**src/rtl/ipnuma_rx_parser_pkg.sv**
```systemverilog
// ipnuma_rx_parser_pkg: shared XGMII/header constants, frame word indices and parser state encoding
package ipnuma_rx_parser_pkg;
   localparam logic [7:0]  XGMII_START    = 8'hFB;
   localparam logic [7:0]  XGMII_TERM     = 8'hFD;
   localparam logic [15:0] ETHERTYPE_IPV4 = 16'h0800;
   localparam logic [7:0]  IP_PROTO_UDP   = 8'h11;
   localparam logic [3:0]  W_TYPE         = 4'd2;
   localparam logic [3:0]  W_PROTO        = 4'd3;
   localparam logic [3:0]  W_MAGIC        = 4'd6;
   localparam logic [3:0]  W_ADDR         = 4'd7;
   localparam logic [3:0]  W_DATA         = 4'd8;
   localparam logic [3:0]  W_BE           = 4'd9;
   typedef enum logic [2:0] {S_IDLE, S_HDR, S_EMIT, S_TAIL, S_DISCARD} state_t;
   function automatic logic [63:0] bswap64(input logic [63:0] x);
      logic [63:0] r;
      for (int i = 0; i < 8; i++) r[8*i +: 8] = x[56 - 8*i +: 8];
      return r;
   endfunction
endpackage

```
**src/rtl/ipnuma_lane_detect.sv**
```systemverilog
// ipnuma_lane_detect: combinational XGMII start (lane0) and terminate (any lane) detection on a FIFO word
module ipnuma_lane_detect
   import ipnuma_rx_parser_pkg::*;
(
   input  logic [71:0] dout,
   output logic        start,
   output logic        term
);
   logic [7:0] t;
   for (genvar i = 0; i < 8; i++) begin : g_lane
      assign t[i] = dout[64 + i] && dout[8*i +: 8] == XGMII_TERM;
   end
   assign start = dout[64] && dout[7:0] == XGMII_START;
   assign term = |t;
endmodule

```
**src/rtl/ipnuma_rx_parser.sv**
```systemverilog
// ipnuma_rx_parser: parses XGMII-RX FIFO frames and issues one remote write per valid IPNUMA frame; IPNUMA_RX_STATS_EN enables frame counters
`ifndef MAGIC_CODE
`define MAGIC_CODE 32'h5AA51234
`endif
module ipnuma_rx_parser
   import ipnuma_rx_parser_pkg::*;
#(
   parameter logic [31:0] MAGIC = `MAGIC_CODE
) (
   input  logic        sys_clk,
   input  logic        sys_rst_n,
   input  logic [71:0] dout,
   input  logic        empty,
   output logic        rd_en,
   output logic        req_valid,
   input  logic        req_ready,
   output logic [63:0] req_addr,
   output logic [63:0] req_data,
   output logic [7:0]  req_be,
   output logic [15:0] frames_ok,
   output logic [15:0] frames_drop
);
   state_t     state, state_n;
   logic [3:0] w, w_n;
   logic       start, term, term9, hdr_pop, chk_fail;
   ipnuma_lane_detect u_lane (.dout(dout), .start(start), .term(term));
   assign rd_en = sys_rst_n && state != S_EMIT && !empty;
   assign req_valid = state == S_EMIT;
   assign hdr_pop = state == S_HDR && rd_en && !start;
   assign chk_fail = (w == W_TYPE && {dout[39:32], dout[47:40]} != ETHERTYPE_IPV4) ||
                     (w == W_PROTO && dout[63:56] != IP_PROTO_UDP) ||
                     (w == W_MAGIC && {dout[23:16], dout[31:24], dout[39:32], dout[47:40]} != MAGIC);
   // next state and word index; a start word always restarts parsing at w=1
   always_comb begin
      state_n = state;
      w_n = w;
      if (state == S_EMIT) begin
         if (req_ready) state_n = term9 ? S_IDLE : S_TAIL;
      end else if (rd_en) begin
         if (start) begin
            state_n = S_HDR;
            w_n = 4'd1;
         end else if (state == S_HDR) begin
            w_n = (w == 4'hF) ? w : w + 4'd1;
            if (term && (w != W_BE || dout[64])) state_n = S_IDLE;
            else if (chk_fail || (w == W_BE && dout[64])) state_n = S_DISCARD;
            else if (w == W_BE) state_n = S_EMIT;
         end else if (term && state != S_IDLE) state_n = S_IDLE;
      end
   end
   // state register and payload capture; request fields only change while parsing headers
   always_ff @(posedge sys_clk) begin
      if (!sys_rst_n) begin
         state <= S_IDLE;
         w <= '0;
         term9 <= 1'b0;
         req_addr <= '0;
         req_data <= '0;
         req_be <= '0;
      end else begin
         state <= state_n;
         w <= w_n;
         if (hdr_pop && w == W_ADDR) req_addr <= bswap64(dout[63:0]);
         if (hdr_pop && w == W_DATA) req_data <= bswap64(dout[63:0]);
         if (hdr_pop && w == W_BE) begin
            req_be <= dout[7:0];
            term9 <= term;
         end
      end
   end
`ifdef IPNUMA_RX_STATS_EN
   logic ok_inc, drop_inc;
   assign ok_inc = state == S_EMIT && req_ready;
   assign drop_inc = state == S_HDR && rd_en && (start || state_n == S_IDLE || state_n == S_DISCARD);
   // wrapping accepted/discarded frame counters
   always_ff @(posedge sys_clk) begin
      if (!sys_rst_n) begin
         frames_ok <= '0;
         frames_drop <= '0;
      end else begin
         frames_ok <= frames_ok + {15'd0, ok_inc};
         frames_drop <= frames_drop + {15'd0, drop_inc};
      end
   end
`else
   assign frames_ok = 16'h0;
   assign frames_drop = 16'h0;
`endif
endmodule

```
**config.mk**
```make
export PLATFORM = ihp-sg13g2
export DESIGN_NAME = ipnuma_rx_parser
export DESIGN_NICKNAME = d
export VERILOG_FILES = /design/src/rtl/ipnuma_rx_parser_pkg.sv /design/src/rtl/ipnuma_lane_detect.sv /design/src/rtl/ipnuma_rx_parser.sv
export SDC_FILE = /design/constraint.sdc
export NUM_CORES = 1
export LEC_CHECK = 0
export ABC_AREA = 1
export BUFFER_PORTS_ARGS = -buffer_cell sg13g2_buf_2
export CAP_MARGIN = 20
export CORE_MARGIN = 35
export CORE_UTILIZATION = 50
export CTS_CLUSTER_SIZE = 8
export DETAILED_ROUTE_END_ITERATION = 6
export HOLD_SLACK_MARGIN = 0.02
export PLACE_DENSITY_LB_ADDON = 0.08
export SETUP_SLACK_MARGIN = 0.3
export SLEW_MARGIN = 20
export SYNTH_ARGS = -nofsm -noshare
export SYNTH_HDL_FRONTEND = slang
export SYNTH_HIERARCHICAL = 1
export SYNTH_SLANG_ARGS = --single-unit
```
**constraint.sdc**
```tcl
create_clock -name sys_clk -period 2.13 [get_ports sys_clk]
set_clock_uncertainty 0.2 [all_clocks]
set_input_delay 0.426 -clock sys_clk [delete_from_list [all_inputs] [get_ports sys_clk]]
set_output_delay 0.426 -clock sys_clk [all_outputs]
set_load 0.03 [all_outputs]
```
==> results.sh, run 1 <==
export IMPL_antenna_found_initial=0
export IMPL_cts_max_path_buffers=3
export IMPL_synth_top_cells_by_count="inv_1 (155), dfrbpq_1 (144), o21ai_1 (141)"
export IMPL_layout_nets=1360
export IMPL_switching_share_pct=16.2
export IMPL_synth_comb_area_leader="compound AO/OA/AOI/OAI gates"
export IMPL_dieHeight_um=233
export IMPL_drive_gt1_share_pct=28.4
export IMPL_violations="max-fanout violations"
export IMPL_routed_wirelength_mm=34.6
export IMPL_preCtsSetupSlack_ps=79.7
export IMPL_p_leak_uw=0.605
export IMPL_crit_required_ps=2180
export IMPL_core_area_um2=25800
export IMPL_cts_root_buf="buf_8"
export IMPL_synth_most_common_cell="inv_1"
export IMPL_yosys_top_cells_area="dfrbpq_1 (53%), o21ai_1 (9.6%), inv_1 (6.4%), a21oi_2 (6.1%), a21oi_1 (6.0%)"
export IMPL_initial_utilization_pct=51.3
export IMPL_switchingPower_uw=1160
export IMPL_setup_viol=0
export IMPL_row_count=42
export IMPL_nWellTaps=0
export IMPL_synth_top_area_cell="dfrbpq_1"
export IMPL_max_cap_viol_count=0
export IMPL_peakVddDrop_mv=4.77
export IMPL_hold_class="input pin to flip-flop"
export IMPL_ys_ff_latch=144
export IMPL_power_density_nw_per_um2=397
export IMPL_io_pins=246
export IMPL_status="finished with violations"
export IMPL_grt_pass1_wl_mm=50.1
export IMPL_crit_type="input pin to flip-flop"
export IMPL_wl_metal2_mm=18.6
export IMPL_fin_crit_sh_pct=81.4
export IMPL_fin_ws_ps=396
export IMPL_globalRouteOverflowTotal=0
export IMPL_power_internal_uw=5990
export IMPL_cp_max_fo=4
export IMPL_synth_cell_types=34
export IMPL_yosysTopAreaCellShare_pct=53.2
export IMPL_yosysWarnings=4
export IMPL_fmaxAchievable_ghz=0.577
export IMPL_clk_latency_ps=370
export IMPL_place_gp_congestion=0.580
export IMPL_power_frac_comb_pct=3.8
export IMPL_drv_fanout=1
export IMPL_synthFlopType="dfrbpq_1"
export IMPL_track_usage_pct=8.22
export IMPL_cp_end_kind="flip-flop"
export IMPL_synth_xor_area_share_pct=0
export IMPL_fin_crit_ps=1730
export IMPL_grt_pass1_vias=6761
export IMPL_io_buffer_count=213
export IMPL_clkTransAtPathRegs_ps=30
export IMPL_grt_max_degree=17
export IMPL_arrival_ps=1790
export IMPL_dpl_hpwl_mm=28.2
export IMPL_die_area_um2=54200
export IMPL_vias=6444
export IMPL_n_antenna_cell=0
export IMPL_numCtsBuffers=49
export IMPL_ant_nets=0
export IMPL_die_w_um=233
export IMPL_n_fill_cell=1292
export IMPL_hold_violations=0
export IMPL_via_per_inst=4.96
export IMPL_worstMarginPinSlew_ps=265
export IMPL_power_uw=7150
export IMPL_area_growth_syn_to_layout_pct=35.8
export IMPL_dr_wl_metal3_mm=15.5
export IMPL_cp_start_kind="input pin"
export IMPL_dr_wl_metal4_um=460
export IMPL_synth_compound_area_share_pct=22.1
export IMPL_clock_sinks=144
export IMPL_remaining_drc_errors=0
export IMPL_htreeDepth=5
export IMPL_clkPwrFrac_pct=44.9
export IMPL_syn_avg_cell_area_um2=16.1
export IMPL_tritoncts="built"
export IMPL_yosys_area_share_simple_pct=9.60
export IMPL_synthMuxAreaShare_pct=0
export IMPL_rsz0062_at_grt="false"
export IMPL_p_seq_share_pct=51.2
export IMPL_drt_iter0_drc=227
export IMPL_slew_headroom_pct=89.4
export IMPL_maxSlewViolCount=0
export IMPL_syn_inst=824
export IMPL_yosysSeqAreaShare_pct=53.2
export IMPL_finalSetupTns_ps=0
export IMPL_netlist_area_um2=13300
export IMPL_drt_first_pass_iters=4
export IMPL_drt_wirelength_per_cell_um=26.6
[final timing paths]
path / start / to / slack, ps / depth (start not counted)
worst max register to register: state[1]$_SDFFE_PN0P_ / req_data[41]$_SDFFE_PN0P_ / 470 / 11
worst min register to register: req_addr[37]$_SDFFE_PN0P_ / req_addr[37]$_SDFFE_PN0P_ / 80 / 2
worst max-delay path: dout[10] / state[1]$_SDFFE_PN0P_ / 400 / 15
worst min-delay path: dout[14] / req_data[54]$_SDFFE_PN0P_ / 50 / 3
[cells in the final DEF, fill, tap and decap left out, drive strengths merged, types with 2 or more instances in the layout]
cell         instances
nand2               68
o21ai              141
buf                352
nand3               15
dlygate4sd3         12
nor2b               16
nand2b               4
inv                177
tiehi              144
nor4                 2
tielo               32
nand4                4
a21oi              144
nor3                 7
dfrbpq             144
nor2                30
[through the flow]
step | hold slack, ps | std cells | utilization, % | cell area [um^2]
floorplan | 78.4 | 998 | - | 14500
global placement | 75.0 | 1217 | 62.6 | 16200
detailed placement | 78.4 | 1217 | 62.6 | 16200
CTS | 24.7 | 1287 | 69.1 | 17800
global route | 22.5 | 1298 | 69.7 | 18000
finish | 50.2 | 1298 | 69.7 | 18000
[what timing repair did]
item                                    4_1_cts  5_1_grt
gates resized for setup                       0        3
hold buffers                                  5        7
endpoints found under the setup margin        0       20
setup buffers                                 0        4
endpoints found under the hold margin         5        7
[cell type report]
class / count / area [um^2] / share of cell area (%)
Sequential cell: 144 / 7050 / 39.2
Multi-Input combinational cell: 437 / 4210 / 23.4
Timing Repair Buffer: 315 / 2970 / 16.5
Clock buffer: 49 / 1500 / 8.35
Tie cell: 176 / 1280 / 7.09
Inverter: 161 / 902 / 5.01
Clock inverter: 16 / 87.1 / 0.484
[power groups by stage]
stage	clock (uW)	sequential (uW)	combinational (uW)
after global routing	3390	3660	306
after floorplan	0	3690	156
final	3210	3660	274
after CTS	3260	3660	254
after global placement	0	3690	244
after detailed placement	0	3690	246
[per-layer routing]
layer   GRT usage, %  part of all wire (%)  vias to the layer above
Metal1             -                     -                     3485
Metal2          20.1                    54                     2885
Metal3          13.4                    45                       74
Metal4             0                   1.3                        0
Metal5             0                     0                        -
[cells by family after synthesis]
group	count (synthesis)
AO/OA/AOI/OAI	288
flip-flops	144
AND/OR/NAND/NOR	149
buffers and inverters	241
other	2
[flip-flops by register name (all words and copies together), names as in the netlist]
signal and flops:
req_addr 64, req_data 64, req_be 8, w 4, state 3, term9 1
[critical path: stages]
cell           delay, ps
dlygate4sd3_1        360
buf_2                 90
nand2_1               50
nor2b_1               60
nand3_1              170
nand2_1               60
nor2_1                50
nand2_2               50
nand2_1               60
a22oi_1              100
nand2_2              100
buf_1                 80
nand3_1               30
nand2_1               50
nor2b_1               60
(Power assumes the default switching activity.)
==> run 2: changes to the inputs <==
ABC_AREA = 0   (was 1)
CORE_UTILIZATION = 47   (was 50)
clock period = 1.5 ns   (was 2.13 ns; I/O delays follow)
==> run 2 against run 1 <==
Compared with the run above: the run ends with max-fanout violations, negative setup slack unresolved; first-iteration DRC count grew 59%; highest routed layer is now Metal5; count of clock-buffer cells in the layout is the same; largest power group unchanged; global-route usage grew 0.39 points.
==> results.sh, run 2 <==
export IMPL_status="finished with violations"
export IMPL_violations="max-fanout violations, negative setup slack"
export IMPL_setup_viol=5
export IMPL_core_area_um2=27100
export IMPL_final_common_cell="buf_8"
export IMPL_cts_max_path_buffers=3
export IMPL_track_usage_pct=8.61
export IMPL_remaining_drc_errors=0
export IMPL_r2r_end="state[1]$_SDFFE_PN0P_"
export IMPL_io_pins=246
export IMPL_fin_ws_ps=-12.3
export IMPL_ant_nets=0
export IMPL_nWellTaps=0
export IMPL_slowest_delay_ps=200
export IMPL_die_area_um2=56000
export IMPL_drive_gt1_share_pct=39.3
export IMPL_synth_top_cells_by_count="dfrbpq_1 (144), and2_1 (143), mux2_1 (134)"
export IMPL_rsz0062_at_grt="true"
export IMPL_io_buffer_count=213
export IMPL_hp_start="dout[54]"
export IMPL_syn_avg_cell_area_um2=21.1
export IMPL_numCtsBuffers=49
export IMPL_path_buf_inv=4
export IMPL_dieHeight_um=237
export IMPL_tritoncts="built"
export IMPL_cp_start_kind="flip-flop"
export IMPL_worstRegToRegCells=10
export IMPL_cts_root_buf="buf_8"
export IMPL_final_area_um2=22200
export IMPL_n_antenna_cell=0
export IMPL_area_growth_syn_to_layout_pct=70.1
export IMPL_crit_required_ps=1000
export IMPL_netlist_area_um2=13100
export IMPL_initial_utilization_pct=48.2
export IMPL_fmaxAchievable_ghz=0.661
export IMPL_maxSlewViolCount=0
export IMPL_hold_class="input pin to flip-flop"
export IMPL_fin_crit_ps=1510
export IMPL_grt_max_degree=17
export IMPL_htreeDepth=5
export IMPL_antenna_found_initial=0
export IMPL_power_uw=10300
export IMPL_layout_nets=1281
export IMPL_routed_wirelength_mm=40.0
export IMPL_clock_sinks=144
export IMPL_vias=6395
export IMPL_drt_first_pass_iters=5
export IMPL_crit_type="flip-flop to output port"
export IMPL_drt_iter0_drc=362
export IMPL_hold_depth=4
export IMPL_worstPathCellList="nor2_2, a21o_2, buf_8, inv_8, buf_16, buf_16"
export IMPL_row_count=43
export IMPL_reg_top3="req_addr (64), req_data (64), req_be (8)"
export IMPL_cp_max_fo=3
export IMPL_synth_most_common_cell="dfrbpq_1"
export IMPL_cp_end_kind="output port"
export IMPL_post_dp_cell_area_um2=16600
export IMPL_grt_pass1_vias=6547
export IMPL_yosysTopAreaCellShare_pct=54.0
export IMPL_peakVddDrop_mv=12.3
export IMPL_p_leak_uw=0.592
export IMPL_layout_common_cells="buf_8 (186), buf_1 (158), tiehi (144)"
export IMPL_clkTransAtPathRegs_ps=30
export IMPL_rr_startpoint="state[2]$_SDFFE_PN0P_"
export IMPL_hold_path_endpoint="req_addr[14]$_SDFFE_PN0P_"
export IMPL_dpl_hpwl_mm=28.9
export IMPL_max_cap_viol_count=0
export IMPL_fin_crit_sh_pct=101
export IMPL_drt_wirelength_per_cell_um=32.8
export IMPL_finalSetupTns_ps=-38.9
export IMPL_via_per_inst=5.25
export IMPL_grt_pass1_wl_mm=52.5
export IMPL_cp_common_cell="buf_16"
export IMPL_ff2ff_setup_slack_ps=10
export IMPL_crit_path_top_delay_cell="dfrbpq_2"
export IMPL_holdWs_ps=77.6
export IMPL_place_gp_congestion=0.591
export IMPL_clk_latency_ps=370
export IMPL_critPathTopFamily="buffers and inverters"
export IMPL_power_density_nw_per_um2=462
export IMPL_arrival_ps=1010
export IMPL_yosysWarnings=4
export IMPL_worstMarginPinSlew_ps=247
export IMPL_yosys_top_cells_area="dfrbpq_1 (54%), mux2_1 (19%), and2_1 (9.9%), buf_16 (4.2%), buf_1 (2.7%)"
export IMPL_globalRouteOverflowTotal=0
export IMPL_hold_violations=0
export IMPL_syn_inst=619
export IMPL_synth_top_area_cell="dfrbpq_1"
export IMPL_drv_fanout=1
export IMPL_ys_ff_latch=144
export IMPL_synth_cell_types=32
export IMPL_synthFlopType="dfrbpq_1"
export IMPL_die_w_um=237
export IMPL_yosysSeqAreaShare_pct=54.0
export IMPL_slew_headroom_pct=90.2
[run 2: final cells by class]
class / count / area [um^2]
tie: 176 / 1280
clock inverter: 16 / 87.1
fill: 880 / 4870
multi-input combinational: 389 / 5040
clock buffer: 49 / 1500
timing repair buffer: 429 / 6910
sequential: 144 / 7290
inverter: 16 / 99.8
[run 2: how the worst max path moves through the flow]
stage / start / to / slack (ps) / cells after the start
floorplan: dout[7] / req_addr[19]$_SDFFE_PN0P_ / -150 / 10
global placement: dout[7] / state[2]$_SDFFE_PN0P_ / -510 / 10
detailed placement: dout[7] / state[2]$_SDFFE_PN0P_ / -600 / 10
CTS: state[2]$_SDFFE_PN0P_ / rd_en / -20 / 6
global route: state[2]$_SDFFE_PN0P_ / rd_en / -70 / 6
finish: state[2]$_SDFFE_PN0P_ / rd_en / -10 / 6
[run 2: routing by layer]
metal | track usage, % | vias up | wire (um)
Metal1 | - | 3185 | -
Metal2 | 22.0 | 3000 | 22100
Metal3 | 13.3 | 204 | 16500
Metal4 | 0.140 | 6 | 1430
Metal5 | 0 | - | 18
[run 2: worst reg2reg max path: cells and delay by family, from the launching register on]
family,cells,stage delay [ps]
buffers and inverters,4,250
AOI/OAI and AO/OA,3,420
and+or+nand+nor,3,290
DFF,1,200
[run 2: cells by family (layout without fill, tap and decap cells)]
family / Yosys count / after routing / synth area share, %
multiplexers: 139 / 139 / 19.4
AND/OR/NAND/NOR: 234 / 234 / 16.8
AO/OA/AOI/OAI: 16 / 16 / 1.25
buffers and inverters: 84 / 510 / 8.45
flip-flops: 144 / 144 / 54.0
other: 2 / 176 / 0.111
[run 2: report_power, final]
part	total (uW)	internal (uW)	switching (uW)
Sequential	5220	5220	0.0764
Clock	4650	3190	1460
Combinational	388	138	249
[run 2: stage by stage]
step,worst slack (ps),std cells,util [%]
2_1_floorplan,-150,793,-
3_3_place_gp,-512,1080,61.4
3_5_place_dp,-602,1080,61.4
4_1_cts,-21.1,1163,78.1
5_1_grt,-74.7,1219,82.0
6_report,-12.3,1219,82.0
[run 2: timing repair]
action,CTS,global route
resized for setup,353,147
hold buffers,2,1
setup buffers,16,55
hold endpoints to repair,4,1
pin swaps,19,20
setup endpoints to repair,270,270
==> run 3: changes to the inputs <==
--- a/config.mk
+++ b/config.mk
@@ -7,3 +7,3 @@
 export LEC_CHECK = 0
-export ABC_AREA = 0
+export ABC_AREA = 1
 export BUFFER_PORTS_ARGS = -buffer_cell sg13g2_buf_2
@@ -11,3 +11,3 @@
 export CORE_MARGIN = 35
-export CORE_UTILIZATION = 47
+export CORE_UTILIZATION = 48
 export CTS_CLUSTER_SIZE = 8
@@ -17,3 +17,3 @@
 export SETUP_SLACK_MARGIN = 0.3
-export SLEW_MARGIN = 20
+export SLEW_MARGIN = 10
 export SYNTH_ARGS = -nofsm -noshare
--- a/constraint.sdc
+++ b/constraint.sdc
@@ -4,2 +4,2 @@
 set_output_delay 0.3 -clock sys_clk [all_outputs]
-set_load 0.03 [all_outputs]
+set_load 0.01 [all_outputs]
==> run 3 against run 2 <==
Compared with the run above: the run still ends with max-fanout violations, negative setup slack unresolved; setup slack got worse by 130 ps; count of clock-buffer cells in the layout did not move; power rose by 2.1%; sequential share of layout area fell by 2.0 points; cell count rose by 27%; fmax fell by 7.9%; sequential power barely moved; first-iteration DRC count rose by 46%; critical path type is now flip-flop to flip-flop.
==> results.sh, run 3 (synthesized netlist as in run 1, its figures left out) <==
export IMPL_routed_wirelength_mm=45.2
export IMPL_io_pins=246
export IMPL_finalSetupTns_ps=-1270
export IMPL_layout_common_cells="buf_1 (193), buf_2 (186), inv_1 (160)"
export IMPL_place_gp_congestion=0.572
export IMPL_slew_headroom_pct=91.1
export IMPL_initial_utilization_pct=49.1
export IMPL_antenna_found_initial=0
export IMPL_crit_required_ps=1540
export IMPL_holdWs_ps=33.7
export IMPL_drv_fanout=1
export IMPL_n_antenna_cell=0
export IMPL_grt_pass1_wl_mm=57.2
export IMPL_arrival_ps=1690
export IMPL_cp_max_fo=6
export IMPL_area_growth_syn_to_layout_pct=75.7
export IMPL_status="finished with violations"
export IMPL_tritoncts="built"
export IMPL_n_fill_cell=828
export IMPL_dpl_hpwl_mm=29.0
export IMPL_drt_first_pass_iters=4
export IMPL_via_per_inst=5.19
export IMPL_fin_crit_sh_pct=109
export IMPL_die_area_um2=55800
export IMPL_grt_pass1_vias=7839
export IMPL_dieHeight_um=236
export IMPL_hold_violations=0
export IMPL_vias=8051
export IMPL_power_uw=10500
export IMPL_clk_latency_ps=370
export IMPL_layout_nets=1613
export IMPL_power_density_nw_per_um2=449
export IMPL_fmaxAchievable_ghz=0.609
export IMPL_final_common_cell="buf_1"
export IMPL_cts_max_path_buffers=3
export IMPL_clock_sinks=144
export IMPL_die_w_um=236
export IMPL_reg_top3="req_addr (64), req_data (64), req_be (8)"
export IMPL_p_leak_uw=0.519
export IMPL_fin_crit_ps=1640
export IMPL_remaining_drc_errors=0
export IMPL_cp_start_kind="flip-flop"
export IMPL_maxSlewViolCount=0
export IMPL_ant_nets=0
export IMPL_drive_gt1_share_pct=36.1
export IMPL_track_usage_pct=9.19
export IMPL_crit_type="flip-flop to flip-flop"
export IMPL_core_area_um2=27000
export IMPL_clkTransAtPathRegs_ps=30
export IMPL_preCtsSetupSlack_ps=-232
export IMPL_fin_ws_ps=-142
export IMPL_violations="max-fanout violations, negative setup slack"
export IMPL_dp_cells=1325
export IMPL_hold_class="input pin to flip-flop"
export IMPL_max_cap_viol_count=0
export IMPL_cts_root_buf="buf_8"
export IMPL_cp_end_kind="flip-flop"
export IMPL_worstMarginPinSlew_ps=223
export IMPL_drt_wirelength_per_cell_um=29.1
export IMPL_grt_max_degree=17
export IMPL_io_buffer_count=213
export IMPL_nWellTaps=0
export IMPL_drt_iter0_drc=529
export IMPL_peakVddDrop_mv=7.90
export IMPL_htreeDepth=5
export IMPL_rsz0062_at_grt="true"
export IMPL_globalRouteOverflowTotal=0
export IMPL_row_count=43
export IMPL_stdcell_count=1551
export IMPL_numCtsBuffers=49
export IMPL_setup_viol=47
run 3: changes by cell type in the layout (fill, tap and decap cells not counted), sizes merged, moves of 69 or more:
| cell | previous run | this run |
|---|---|---|
| a21oi | 6 | 144 |
| and2 | 143 | 0 |
| buf | 475 | 544 |
| dlygate4sd3 | 3 | 73 |
| inv | 32 | 177 |
| mux2 | 139 | 0 |
| o21ai | 4 | 141 |
run 3: final cells by class:
class	count	area, um^2	share of cell area (%)
timing repair buffer	568	7880	33.8
sequential	144	7180	30.8
multi-input combinational	437	4440	19.1
clock buffer	49	1500	6.46
tie	176	1280	5.48
inverter	161	925	3.97
clock inverter	16	87.1	0.374
run 3: critical path, stage by stage (launching register included):
cell	delay (ps)
dfrbpq_2	180
inv_4	30
nor3_2	40
nor3_2	160
nand2_2	90
nor2_2	80
nand3_1	100
buf_2	120
buf_16	90
buf_8	80
buf_16	80
o21ai_1	190
a21oi_1	70
run 3: final timing paths:
path	slack (ps)	from	cells past startpoint	end
worst min-delay path	30	dout[23]	4	req_data[47]$_SDFFE_PN0P_
worst min register to register	90	req_addr[46]$_SDFFE_PN0P_	2	req_addr[46]$_SDFFE_PN0P_
worst max-delay path	-140	state[1]$_SDFFE_PN0P_	12	req_addr[14]$_SDFFE_PN0P_
worst max register to register	-140	state[1]$_SDFFE_PN0P_	12	req_addr[14]$_SDFFE_PN0P_
run 3: per-stage QoR:
| step | utilization, % | instance area [um^2] |
|---|---|---|
| detailed placement | 64.3 | 17400 |
| finish | 86.3 | 23300 |
| floorplan | - | 14800 |
| global placement | 64.3 | 17400 |
| global route | 86.3 | 23300 |
| CTS | 81.2 | 21900 |
run 3: where the power goes:
group          internal (uW)  switching, uW  total [uW]
Sequential              5210          0.193        5210
Combinational            255            311         566
Clock                   3190           1500        4700
run 3: per-layer routing:
layer / vias up / wire [um] / GRT usage [%]
Metal5: - / 8 / 0
Metal2: 3714 / 25100 / 23.2
Metal4: 2 / 2150 / 0.289
Metal3: 314 / 17900 / 14.3
Metal1: 4021 / - / -
run 3: timing repair:
item | 4_1_cts | 5_1_grt
pin swaps | 39 | 41
setup buffers | 55 | 33
hold buffers | 72 | 1
gates resized for setup | 131 | 138
hold endpoints to repair | 90 | 1
setup endpoints to repair | 156 | 221
